[src/rtl/mod461_serial_reducer_if.sv]
// Handshake bundle for mod461_serial_reducer: operand in, residue out, busy status.
interface mod461_serial_reducer_if #(
  parameter int unsigned N_BITS = 300
);
  logic              in_valid;
  logic              in_ready;
  logic [N_BITS:1]   in_x;
  logic              out_valid;
  logic              out_ready;
  logic [8:0]        out_r;
  logic              busy;

  modport master (
    output in_valid, in_x, out_ready,
    input  in_ready, out_valid, out_r, busy
  );

  modport slave (
    input  in_valid, in_x, out_ready,
    output in_ready, out_valid, out_r, busy
  );
endinterface

[src/rtl/mod461_serial_reducer.sv]
// Serial X mod 461: walks the operand 9 bits per cycle, MS chunk first (Horner, 2^9 = 51 mod 461).
// Optional MOD461_SKIP_ZERO_EN: start from the highest nonzero chunk to shorten latency.
module mod461_serial_reducer #(
  parameter int unsigned N_BITS = 300
) (
  input  logic                    clk,
  input  logic                    rst,
  mod461_serial_reducer_if.slave  bus
);

  localparam int unsigned NC  = (N_BITS + 8) / 9;
  localparam int unsigned SW  = NC * 9;
  localparam int unsigned CW  = $clog2(NC);
  localparam int unsigned TW  = 15;
  localparam int unsigned F1W = 12;
  localparam int unsigned F2W = 10;

  typedef enum logic [1:0] {IDLE, RUN, DONE} state_t;

  state_t          state;
  state_t          state_nxt;
  logic [SW-1:0]   sreg;
  logic [CW-1:0]   cnt;
  logic [8:0]      acc;
  logic [8:0]      acc_nxt;
  logic [8:0]      chunk;
  logic [TW-1:0]   t;
  logic [F1W-1:0]  fold1;
  logic [F2W-1:0]  fold2;
  logic [SW-1:0]   x_pad;
  logic [SW-1:0]   load_sreg;
  logic [CW-1:0]   load_cnt;
  logic            in_ready;
  logic            out_valid;
  logic            busy;

  assign x_pad = SW'(bus.in_x);

  // Load alignment: the chunk to start from must sit at the top of the shift register.
`ifdef MOD461_SKIP_ZERO_EN
  logic [CW-1:0]   top_idx;
  int unsigned     shamt;

  always_comb begin
    top_idx = '0;
    for (int unsigned i = 0; i < NC; i++) begin
      if (x_pad[9*i +: 9] != 9'd0) top_idx = CW'(i);
    end
    shamt     = 9 * (NC - 1 - 32'(top_idx));
    load_sreg = x_pad << shamt;
    load_cnt  = top_idx;
  end
`else
  assign load_sreg = x_pad;
  assign load_cnt  = CW'(NC - 1);
`endif

  // One Horner step, fully reduced: two 2^9 folds then one conditional subtract.
  always_comb begin
    chunk   = sreg[SW-1 -: 9];
    t       = TW'(acc) * TW'(51) + TW'(chunk);
    fold1   = F1W'(t[TW-1:9]) * F1W'(51) + F1W'(t[8:0]);
    fold2   = F2W'(fold1[F1W-1:9]) * F2W'(51) + F2W'(fold1[8:0]);
    acc_nxt = (fold2 >= F2W'(461)) ? 9'(fold2 - F2W'(461)) : fold2[8:0];
  end

  always_ff @(posedge clk or posedge rst) begin
    if (rst) state <= IDLE;
    else     state <= state_nxt;
  end

  always_comb begin
    state_nxt = state;
    case (state)
      IDLE:    if (bus.in_valid)  state_nxt = RUN;
      RUN:     if (cnt == '0)     state_nxt = DONE;
      DONE:    if (bus.out_ready) state_nxt = IDLE;
      default: state_nxt = IDLE;
    endcase
  end

  always_comb begin
    in_ready  = 1'b0;
    out_valid = 1'b0;
    busy      = 1'b1;
    case (state)
      IDLE: begin
        in_ready = 1'b1;
        busy     = 1'b0;
      end
      DONE:    out_valid = 1'b1;
      default: ;
    endcase
  end

  always_ff @(posedge clk or posedge rst) begin
    if (rst) begin
      sreg <= '0;
      cnt  <= '0;
      acc  <= '0;
    end else begin
      case (state)
        IDLE: begin
          if (bus.in_valid) begin
            sreg <= load_sreg;
            cnt  <= load_cnt;
            acc  <= '0;
          end
        end
        RUN: begin
          sreg <= {sreg[SW-10:0], 9'd0};
          acc  <= acc_nxt;
          if (cnt != '0) cnt <= cnt - CW'(1);
        end
        default: ;
      endcase
    end
  end

  assign bus.in_ready  = in_ready;
  assign bus.out_valid = out_valid;
  assign bus.busy      = busy;
  assign bus.out_r     = acc;

endmodule

[src/flat_wrapper.sv]
// flat-port wrapper written by rule: the top's interface ports become plain ports
module mod461_serial_reducer_flat 
#(
  parameter int unsigned N_BITS = 300
)
  (clk, rst, bus_in_valid, bus_in_x, bus_out_ready, bus_in_ready, bus_out_valid, bus_out_r, bus_busy);
  mod461_serial_reducer_if #(.N_BITS(N_BITS)) bus_i ();
  input  logic clk;
  input  logic rst;
  input wire logic [$bits(bus_i.in_valid)-1:0] bus_in_valid;
  input wire logic [$bits(bus_i.in_x)-1:0] bus_in_x;
  input wire logic [$bits(bus_i.out_ready)-1:0] bus_out_ready;
  output wire logic [$bits(bus_i.in_ready)-1:0] bus_in_ready;
  output wire logic [$bits(bus_i.out_valid)-1:0] bus_out_valid;
  output wire logic [$bits(bus_i.out_r)-1:0] bus_out_r;
  output wire logic [$bits(bus_i.busy)-1:0] bus_busy;
  assign bus_i.in_valid = bus_in_valid;
  assign bus_i.in_x = bus_in_x;
  assign bus_i.out_ready = bus_out_ready;
  assign bus_in_ready = bus_i.in_ready;
  assign bus_out_valid = bus_i.out_valid;
  assign bus_out_r = bus_i.out_r;
  assign bus_busy = bus_i.busy;
  mod461_serial_reducer #(.N_BITS(N_BITS)) u_core (.clk(clk), .rst(rst), .bus(bus_i));
endmodule
[config.mk]
export PLATFORM = ihp-sg13g2
export DESIGN_NAME = mod461_serial_reducer_flat
export DESIGN_NICKNAME = d
export VERILOG_FILES = /design/src/rtl/mod461_serial_reducer_if.sv /design/src/rtl/mod461_serial_reducer.sv /design/src/flat_wrapper.sv
export SDC_FILE = /design/constraint.sdc
export NUM_CORES = 1
export LEC_CHECK = 0
export BUFFER_PORTS_ARGS = -buffer_cell sg13g2_buf_1
export CORE_ASPECT_RATIO = 1.2
export CORE_MARGIN = 22
export CORE_UTILIZATION = 40
export CTS_BUF_LIST = sg13g2_buf_2
export CTS_CLUSTER_DIAMETER = 120
export DETAILED_ROUTE_END_ITERATION = 8
export HOLD_SLACK_MARGIN = 0.02
export PLACE_DENSITY = 0.68
export SLEW_MARGIN = 5
export SYNTH_ARGS = -nofsm -noshare
export SYNTH_HDL_FRONTEND = slang
export SYNTH_SLANG_ARGS = --single-unit
[constraint.sdc]
create_clock -name clk -period 5.8 [get_ports clk]
set_input_delay 0.58 -clock clk [delete_from_list [all_inputs] [get_ports clk]]
set_output_delay 0.58 -clock clk [all_outputs]
set_load 0.01 [all_outputs]
==> results_dict.tcl, run 1 <==
set metrics [dict create \
    grt_pass1_wl_um 136600 \
    hold-path-endpoint "u_core.sreg[2]$_DFFE_PP0P_" \
    synth_area_leader_cell "dfrbpq_1" \
    tns_ns 0 \
    cpPeakStageDelay_ns 0.24 \
    grt_overflow 0 \
    cts_buffers 50 \
    num_rows 87 \
    ys_seq_area_share_pct 43.44 \
    die_area_mm2 0.1197 \
    synthCells 2563 \
    grt_setup_unrepaired "true" \
    synth-xor-area-share_pct 4.224 \
    min_from "bus_in_x[2]" \
    slew_viol_final 0 \
    crit_buf_inv 5 \
    tritoncts "built" \
    arrival_ns 6.24 \
    synth_area_leaders "dfrbpq_1, o21ai_1, a21oi_1" \
    post-route-drc-count 0 \
    first_pass_iters 5 \
    portBuffers 315 \
    slowest_stage "dfrbpq_2" \
    synth_top_area_share_pct 43.44 \
    fin_util_pct 44.72 \
    worst_slew_pin_slew_ns 0.5248 \
    final_common_cell "buf_1" \
    finalNetCount 3421 \
    postRouteWirelength_um 92170 \
    drtAntennaViolNets 0 \
    synth_comb_area_leader "compound AO/OA/AOI/OAI gates" \
    rr_startpoint "u_core.bus.out_r[1]$_DFFE_PP0P_" \
    taps 0 \
    clkTransAtPathRegs_ns 0.10 \
    synth_compound_area_share_pct 22.18 \
    drv_fanout 0 \
    dieHeight_um 374.6 \
    fin_skew_ns 0.04273 \
    crit_family "compound AO/OA/AOI/OAI gates" \
    worstSetupPathType "register to register" \
    synthMuxAreaShare_pct 1.151 \
    vias 19670 \
    drt-vias-per-instance 6.297 \
    postSynthAreaPerCell_um2 14.21 \
    fin_crit_ns 5.798 \
    path_max_fanout 7 \
    max_cap_violations 0 \
    r2r-end "u_core.bus.out_r[5]$_DFFE_PP0P_" \
    final-setup-viol-count 0 \
    track_usage_pct 9.667 \
    syn-cell-area_mm2 0.03643 \
    antenna_found_initial 2 \
    grt_pass1_vias 19720 \
    drt_iter0_drc 1249 \
    endpoint_kind "register" \
    die_width_um 319.5 \
    fmax_mhz 172.5 \
    wl_metal3_um 47420 \
    status "finished clean" \
    ys_warn_count 1 \
    clockBufferDepth 3 \
    synth_simple_gate_area_share_pct 21.94 \
    drt-metal2-wl_um 41280 \
    gp_congestion 0.6162 \
    r2r_cells 37 \
    core_mm2 0.09045 \
    cp-start-kind "register" \
    io_pins 316 \
    metal4_length_um 3417 \
    n_fill_cell 5613 \
    finalCritPeriodShare_pct 99.97 \
    synthFlopType "dfrbpq_1" \
    clkLatencyLatePin_ns 0.56 \
    min_path_cells 3 \
    synth.distinct_cells 39 \
    antenna_cells 0 \
    synth_fp_nets 2867 \
    cts_num_sinks 323 \
    wl_per_cell_um 29.50 \
    finalHoldViolCount 0 \
    cp.required_ns 6.24 \
    initial_core_util_pct 40.28 \
    max-slew-margin-rel_pct 79.07 \
    worst-r2r-setup-slack_ns 0.002 \
    root_buffer "buf_2" \
    synth_seq_cells 323 \
    dpl.hpwl_um 75290 \
    drive_gt1_share_pct 4.641 \
    grt_max_degree 9 \
    htreeDepth 3 \
    area_growth_pct 11.04 \
    final_cell_mix "buf_1, nand2_1, o21ai_1" \
    holdCritPathClass "input port to register" \
]
## cell type report
| type | instances | area, um^2 | share of cell area, % |
|---|---|---|---|
| Inverter | 60 | 337.5 | 0.8343 |
| Sequential cell | 323 | 15840 | 39.16 |
| Clock inverter | 2 | 18.14 | 0.04485 |
| Clock buffer | 57 | 517.1 | 1.278 |
| Timing Repair Buffer | 757 | 5625 | 13.90 |
| Multi-Input combinational cell | 1925 | 18120 | 44.78 |
## cells in the mapped netlist, types with 19 or more instances
cell type and instances:
inv_1 57, nor3_1 19, nand2b_1 21, a21oi_1 356
xnor2_1 79, nand2_1 390, buf_2 21, and2_1 311
dfrbpq_1 323, xor2_1 27, a22oi_1 44, nor2_1 69
nand3_1 45, o21ai_1 379, a221oi_1 31, buf_1 205
a21o_1 37, mux2_1 22
## worst max path at each step
stage | startpoint | to | slack [ns] | cells after the start
2_1_floorplan | u_core.bus.out_r[1]$_DFFE_PP0P_ | u_core.bus.out_r[5]$_DFFE_PP0P_ | 0.33 | 46
3_3_place_gp | u_core.bus.out_r[0]$_DFFE_PP0P_ | u_core.bus.out_r[5]$_DFFE_PP0P_ | 0.08 | 36
3_5_place_dp | u_core.bus.out_r[4]$_DFFE_PP0P_ | u_core.bus.out_r[1]$_DFFE_PP0P_ | -0.26 | 37
4_1_cts | u_core.bus.out_r[1]$_DFFE_PP0P_ | u_core.bus.out_r[4]$_DFFE_PP0P_ | 0.01 | 36
5_1_grt | u_core.bus.out_r[0]$_DFFE_PP0P_ | u_core.bus.out_r[4]$_DFFE_PP0P_ | -0.37 | 38
6_report | u_core.bus.out_r[1]$_DFFE_PP0P_ | u_core.bus.out_r[5]$_DFFE_PP0P_ | 0.002 | 37
## metal layers
| metal | track usage, % | vias to the layer above | part of all wire (%) |
|---|---|---|---|
| Metal1 | - | 9993 | - |
| Metal2 | 20.66 | 9089 | 45 |
| Metal3 | 18.02 | 576 | 51 |
| Metal4 | 0.1619 | 13 | 3.7 |
| Metal5 | 0 | - | 0.064 |
## tightest hold or removal path, stage by stage
cell	delay, ns
buf_1	0.05
a22oi_1	0.06
inv_1	0.03
## flip-flops by register name (all words and copies together), names as in the netlist
register,count
u_core.bus.out_r,9
u_core.cnt,6
u_core.sreg,306
u_core.state,2
## kinds of logic (layout without fill, tap and decap cells)
group	after synthesis	count (layout)
AO/OA/AOI/OAI	848	848
XOR/XNOR	106	106
buffers and inverters	315	876
flip-flops	323	323
multiplexers	23	23
AND/OR/NAND/NOR	948	948
## stage by stage
stage / instances / hold WS (ns) / cell area (um^2) / worst slack [ns]
3_3_place_gp: 2985 / 0.2697 / 39150 / 0.07502
6_report: 3124 / 0.1824 / 40450 / 0.001956
4_1_cts: 3058 / 0.1503 / 39820 / 0.01490
3_5_place_dp: 2985 / 0.2749 / 39150 / -0.2596
5_1_grt: 3124 / 0.08327 / 40450 / -0.3704
2_1_floorplan: 2563 / 0.2574 / 36430 / 0.3303
## repair_timing
action                     4_1_cts  5_1_grt
hold endpoints to repair         0        0
setup buffers                   14       67
resized for setup                9       39
setup endpoints to repair        9        9
hold buffers                     0        0
pin swaps                       12       68
Power of run 1 is not shown: default switching activity piles up to over one toggle a cycle in this logic, so the estimate is an artifact.
==> run 2: changes to the inputs <==
--- a/config.mk
+++ b/config.mk
@@ -5,15 +5,15 @@
 export SDC_FILE = /design/constraint.sdc
 export NUM_CORES = 1
 export LEC_CHECK = 0
-export BUFFER_PORTS_ARGS = -buffer_cell sg13g2_buf_1
 export CORE_ASPECT_RATIO = 1.2
 export CORE_MARGIN = 22
 export CORE_UTILIZATION = 40
 export CTS_BUF_LIST = sg13g2_buf_2
 export CTS_CLUSTER_DIAMETER = 120
 export DETAILED_ROUTE_END_ITERATION = 8
+export DONT_BUFFER_PORTS = 1
 export HOLD_SLACK_MARGIN = 0.02
-export PLACE_DENSITY = 0.68
+export PLACE_DENSITY = 0.64
 export SLEW_MARGIN = 5
 export SYNTH_ARGS = -nofsm -noshare
 export SYNTH_HDL_FRONTEND = slang
==> run 2 against run 1 <==
Net effect: wire length down 3.4%; first-iteration DRC count down 14%; setup slack better by 0.0027 ns; non-clock buffer count down 315; maximum frequency about the same; count of clock-buffer cells in the layout unchanged; sequential share of layout area up 2.3 points; flip-flop and latch count unchanged; critical path depth up 4; final area down 5.7%; clock skew down 0.0020 ns; critical path type unchanged.
==> results_dict.tcl, run 2 (synthesis gave the netlist of run 1 again) <==
set metrics [dict create \
    endpoint_kind "register" \
    slew_viol_final 0 \
    fmax_mhz 172.6 \
    gp_congestion 0.5994 \
    drv_fanout 0 \
    num_rows 87 \
    final-setup-viol-count 0 \
    htreeDepth 3 \
    grt_setup_unrepaired "true" \
    cp.required_ns 6.24 \
    post_dp_cell_area_mm2 0.03695 \
    largest_reg_flops 306 \
    path_max_fanout 8 \
    grt_pass1_vias 18290 \
    clkTransAtPathRegs_ns 0.10 \
    io_pins 316 \
    postRouteWirelength_um 89020 \
    arrival_ns 6.23 \
    initial_core_util_pct 40.28 \
    core_mm2 0.09045 \
    finalHoldViolCount 0 \
    holdCritPathClass "input port to register" \
    vias 18550 \
    wl_per_cell_um 31.69 \
    crit_top_cell "a221oi_1" \
    post-route-drc-count 0 \
    max-slew-margin-rel_pct 72.66 \
    top_register "u_core.sreg" \
    finalCritPeriodShare_pct 99.92 \
    final_common_cell "buf_1" \
    max_cap_violations 0 \
    grt_max_degree 9 \
    drt_iter0_drc 1068 \
    dieHeight_um 374.6 \
    fin_skew_ns 0.04070 \
    slowest_stage "a221oi_1" \
    die_area_mm2 0.1197 \
    cts_num_sinks 323 \
    dpl.hpwl_um 73020 \
    die_width_um 319.5 \
    antenna_found_initial 0 \
    clkLatencyLatePin_ns 0.57 \
    track_usage_pct 9.374 \
    finalNetCount 3106 \
    tritoncts "built" \
    cts_buffers 50 \
    worst_slew_pin_slew_ns 0.6855 \
    drt-vias-per-instance 6.605 \
    status "finished clean" \
    antenna_cells 0 \
    portBuffers 0 \
    fin_util_pct 42.19 \
    cpPeakStageDelay_ns 0.25 \
    fin_crit_ns 5.795 \
    worstSetupPathType "register to register" \
    drive_gt1_share_pct 5.269 \
    taps 0 \
    grt_pass1_wl_um 130700 \
    clockBufferDepth 3 \
    root_buffer "buf_2" \
    final_cell_mix "buf_1, nand2_1, o21ai_1" \
    cp-start-kind "register" \
    drtAntennaViolNets 0 \
    n_fill_cell 5665 \
    grt_overflow 0 \
    first_pass_iters 6 \
    fin_area_mm2 0.03816 \
    area_growth_pct 4.736 \
]
-- run 2: changes by cell type in the layout (fill, tap and decap cells not counted), sizes merged --
cell	before	now
buf	814	499
-- run 2: repair_timing --
action | CTS | global route
hold buffers | 0 | 0
gates resized for setup | 4 | 50
gates cloned | 0 | 0
pin swaps | 8 | 71
setup buffers | 11 | 56
setup endpoints to repair | 8 | 9
-- run 2: final timing paths --
kind | cells past startpoint | slack, ns | to | start
max in group asynchronous | 8 | 3.94 | u_core.sreg[128]$_DFFE_PP0P_ | rst
setup / recovery | 41 | 0.005 | u_core.bus.out_r[5]$_DFFE_PP0P_ | u_core.bus.out_r[4]$_DFFE_PP0P_
hold reg to reg | 1 | 0.29 | u_core.state[1]$_DFFE_PP0P_ | u_core.cnt[5]$_DFFE_PP0P_
min in group asynchronous | 1 | 0.20 | u_core.sreg[236]$_DFFE_PP0P_ | rst
setup reg to reg | 41 | 0.005 | u_core.bus.out_r[5]$_DFFE_PP0P_ | u_core.bus.out_r[4]$_DFFE_PP0P_
hold / removal | 2 | 0.12 | u_core.sreg[3]$_DFFE_PP0P_ | bus_in_x[3]
-- run 2: layer usage --
layer	track usage (%)	vias to the layer above	routed length (um)
Metal1	-	9371	-
Metal2	21.61	8638	43080
Metal3	16.19	532	42690
Metal4	0.1267	13	3072
Metal5	0.04274	-	180
-- run 2: layout make-up --
class	instances	area [um^2]	share of cell area, %
Inverter	60	333.9	0.8749
Clock buffer	57	517.1	1.355
Timing Repair Buffer	442	3319	8.697
Sequential cell	323	15830	41.50
Multi-Input combinational cell	1925	18140	47.53
Clock inverter	2	16.33	0.04280
-- run 2: through the flow --
stage	worst slack, ns	hold slack (ns)	TNS (ns)	std cells
floorplan	0.3303	0.2574	0	2563
global placement	-0.009821	0.2658	-0.009821	2683
finish	0.004695	0.1225	0	2809
global route	-0.4307	0.02504	-3.228	2809
detailed placement	-0.1811	0.2678	-0.8759	2683
CTS	0.008330	0.07197	0	2753
-- run 2: worst max-delay path, delay by kind of cell, from the launching register on --
family          cells  cell delay (ns)
compound gates     15             2.40
simple gates       12             1.33
buf+inv             9             1.04
xor+xnor            5             0.69
flops               1             0.22
Power of run 2 is left out for the same reason.
==> run 3: changes to the inputs <==
--- a/config.mk
+++ b/config.mk
@@ -5,6 +5,7 @@
 export SDC_FILE = /design/constraint.sdc
 export NUM_CORES = 1
 export LEC_CHECK = 0
+export ABC_AREA = 1
 export CORE_ASPECT_RATIO = 1.2
 export CORE_MARGIN = 22
 export CORE_UTILIZATION = 40
==> run 3 against run 2 <==
Net effect: via count fell by 13%; critical path type unchanged; setup slack improved by 0.27 ns; register-to-register slack improved by 0.27 ns; hold slack improved by 0.015 ns; clock skew rose by 0.017 ns; flip-flop and latch count did not move; final area fell by 6.9%.
==> results_dict.tcl, run 3 <==
set metrics [dict create \
    grt_pass1_vias 16250 \
    final_cell_mix "nand2_1, o21ai_1, inv_1" \
    synthMuxAreaShare_pct 0.2145 \
    drive_gt1_share_pct 5.853 \
    cpPeakStageDelay_ns 0.27 \
    yosysMostFrequentCell "nand2_1" \
    largest_reg_flops 306 \
    cts_num_sinks 323 \
    arrival_ns 5.97 \
    postSynthAreaPerCell_um2 13.26 \
    drv_fanout 0 \
    dpl.hpwl_um 58870 \
    dieHeight_um 362.6 \
    slowest_stage "dfrbpq_2" \
    synthFlopType "dfrbpq_1" \
    holdCritPathClass "input port to register" \
    cp.required_ns 6.25 \
    fin_area_mm2 0.03552 \
    portBuffers 0 \
    n_fill_cell 5380 \
    final_common_cell "nand2_1" \
    slew_viol_final 0 \
    postRouteWirelength_um 72550 \
    max_cap_violations 0 \
    max-slew-margin-rel_pct 82.26 \
    core_mm2 0.08413 \
    r2r_cells 51 \
    grt_pass1_wl_um 108000 \
    num_rows 84 \
    synth-xor-area-share_pct 3.776 \
    r2r-end "u_core.bus.out_r[0]$_DFFE_PP0P_" \
    final-setup-viol-count 0 \
    cts_buffers 50 \
    ys_seq_area_share_pct 46.77 \
    vias 16070 \
    ys_warn_count 1 \
    synth_comb_area_leader "simple AND/OR/NAND/NOR gates" \
    synth_simple_gate_area_share_pct 21.61 \
    clkLatencyLatePin_ns 0.57 \
    clockBufferDepth 3 \
    wl_per_cell_um 26.21 \
    grt_max_degree 9 \
    post_dp_cell_area_mm2 0.03441 \
    grt_setup_unrepaired "true" \
    seq_area_mm2 0.01583 \
    io_pins 316 \
    fin_skew_ns 0.05801 \
    multi_input_area_mm2 0.01469 \
    worstSetupPathType "register to register" \
    synthCells 2552 \
    synth.distinct_cells 29 \
    fin_util_pct 42.21 \
    die_width_um 309.5 \
    finalCritPeriodShare_pct 95.20 \
    path_max_fanout 7 \
    antenna_cells 0 \
    htreeDepth 3 \
    clkTransAtPathRegs_ns 0.08 \
    worst_slew_pin_slew_ns 0.4449 \
    cp-start-kind "register" \
    grt_overflow 0 \
    drtAntennaViolNets 0 \
    crit_end "u_core.bus.out_r[0]$_DFFE_PP0P_" \
    gp_congestion 0.5904 \
    root_buffer "buf_2" \
    synth_area_leader_cell "dfrbpq_1" \
    worst-r2r-setup-slack_ns 0.28 \
    antenna_found_initial 0 \
    rr_startpoint "u_core.bus.out_r[3]$_DFFE_PP0P_" \
    tritoncts "built" \
    synth_area_leaders "dfrbpq_1, o21ai_1, nand2_1" \
    status "finished clean" \
    synth_fp_nets 2856 \
    endpoint_kind "register" \
    tns_ns 0 \
    drt-vias-per-instance 5.805 \
    post-route-drc-count 0 \
    fin_crit_ns 5.522 \
    synth_compound_area_share_pct 17.61 \
    syn-cell-area_mm2 0.03383 \
    crit_top_cell "nand2_2" \
    synth_top_area_share_pct 46.77 \
    drt_iter0_drc 758 \
    taps 0 \
    area_growth_pct 4.983 \
    synth_common_cells "nand2_1, o21ai_1, inv_1" \
    first_pass_iters 4 \
    initial_core_util_pct 40.21 \
    top_register "u_core.sreg" \
    track_usage_pct 8.171 \
    finalNetCount 3065 \
    finalHoldViolCount 0 \
    fmax_mhz 181.1 \
    die_area_mm2 0.1122 \
    synth_seq_cells 323 \
    startpoint "u_core.bus.out_r[3]$_DFFE_PP0P_" \
]
run 3: cell count changes in the layout (fill, tap and decap cells not counted), sizes merged, moves of 24 or more:
cell / before / now
nand2: 391 / 794
nor2: 70 / 46
inv: 62 / 381
a221oi: 31 / 0
xnor2: 79 / 50
nand3: 45 / 70
and2: 311 / 4
o21ai: 379 / 619
a21oi: 357 / 28
a21o: 37 / 3
a22oi: 44 / 3
buf: 499 / 363
run 3: final cells by class:
class	count	share of cell area [%]
clock buffer	57	1.456
inverter	379	5.890
multi-input combinational	1696	41.35
clock inverter	2	0.04598
sequential	323	44.58
timing repair buffer	311	6.677
run 3: logic make-up after synthesis:
| family | after synthesis |
|---|---|
| simple gates | 951 |
| compound gates | 653 |
| buf+inv | 533 |
| flops | 323 |
| xor+xnor | 88 |
| mux | 4 |
run 3: per-layer routing:
layer / routed length [um] / global-route usage (%)
Metal2: 33850 / 17.43
Metal3: 37420 / 15.36
Metal4: 1217 / 0
Metal5: 59 / 0
run 3: timing repair:
action,in CTS,in global routing
hold buffers,0,5
endpoints found under the setup margin,0,9
resized for setup,0,33
setup buffers,0,48
hold endpoints to repair,0,5
run 3: stage by stage:
step                      hold slack (ns)  setup WS [ns]  instances
final                              0.1377         0.2785       2768
after global routing              0.03216        -0.2566       2768
after CTS                         0.05053        0.01493       2715
after detailed placement           0.2956        0.05759       2656
after global placement             0.2880         0.3525       2656
after floorplan                    0.2676         0.9600       2552
run 3: critical path, delay by kind of cell, from the launching register on:
kind | cells | cell delay [ns]
XOR/XNOR | 11 | 1.67
AO/OA/AOI/OAI | 5 | 0.49
flip-flops | 1 | 0.27
buffers and inverters | 6 | 0.63
AND/OR/NAND/NOR | 29 | 2.39
run 3: how the worst min path moves through the flow:
stage                                 startpoint                           end  depth (start not counted)
floorplan           u_core.sreg[291]$_DFFE_PP0P_  u_core.sreg[300]$_DFFE_PP0P_                          2
global placement       u_core.cnt[1]$_DFFE_PP0P_     u_core.cnt[1]$_DFFE_PP0P_                          2
detailed placement  u_core.sreg[115]$_DFFE_PP0P_  u_core.sreg[115]$_DFFE_PP0P_                          2
CTS                                  bus_in_x[4]    u_core.sreg[4]$_DFFE_PP0P_                          2
global route                       bus_out_ready   u_core.state[1]$_DFFE_PP0P_                          2
finish                             bus_out_ready   u_core.state[1]$_DFFE_PP0P_                          2
Power of run 3 is left out for the same reason.
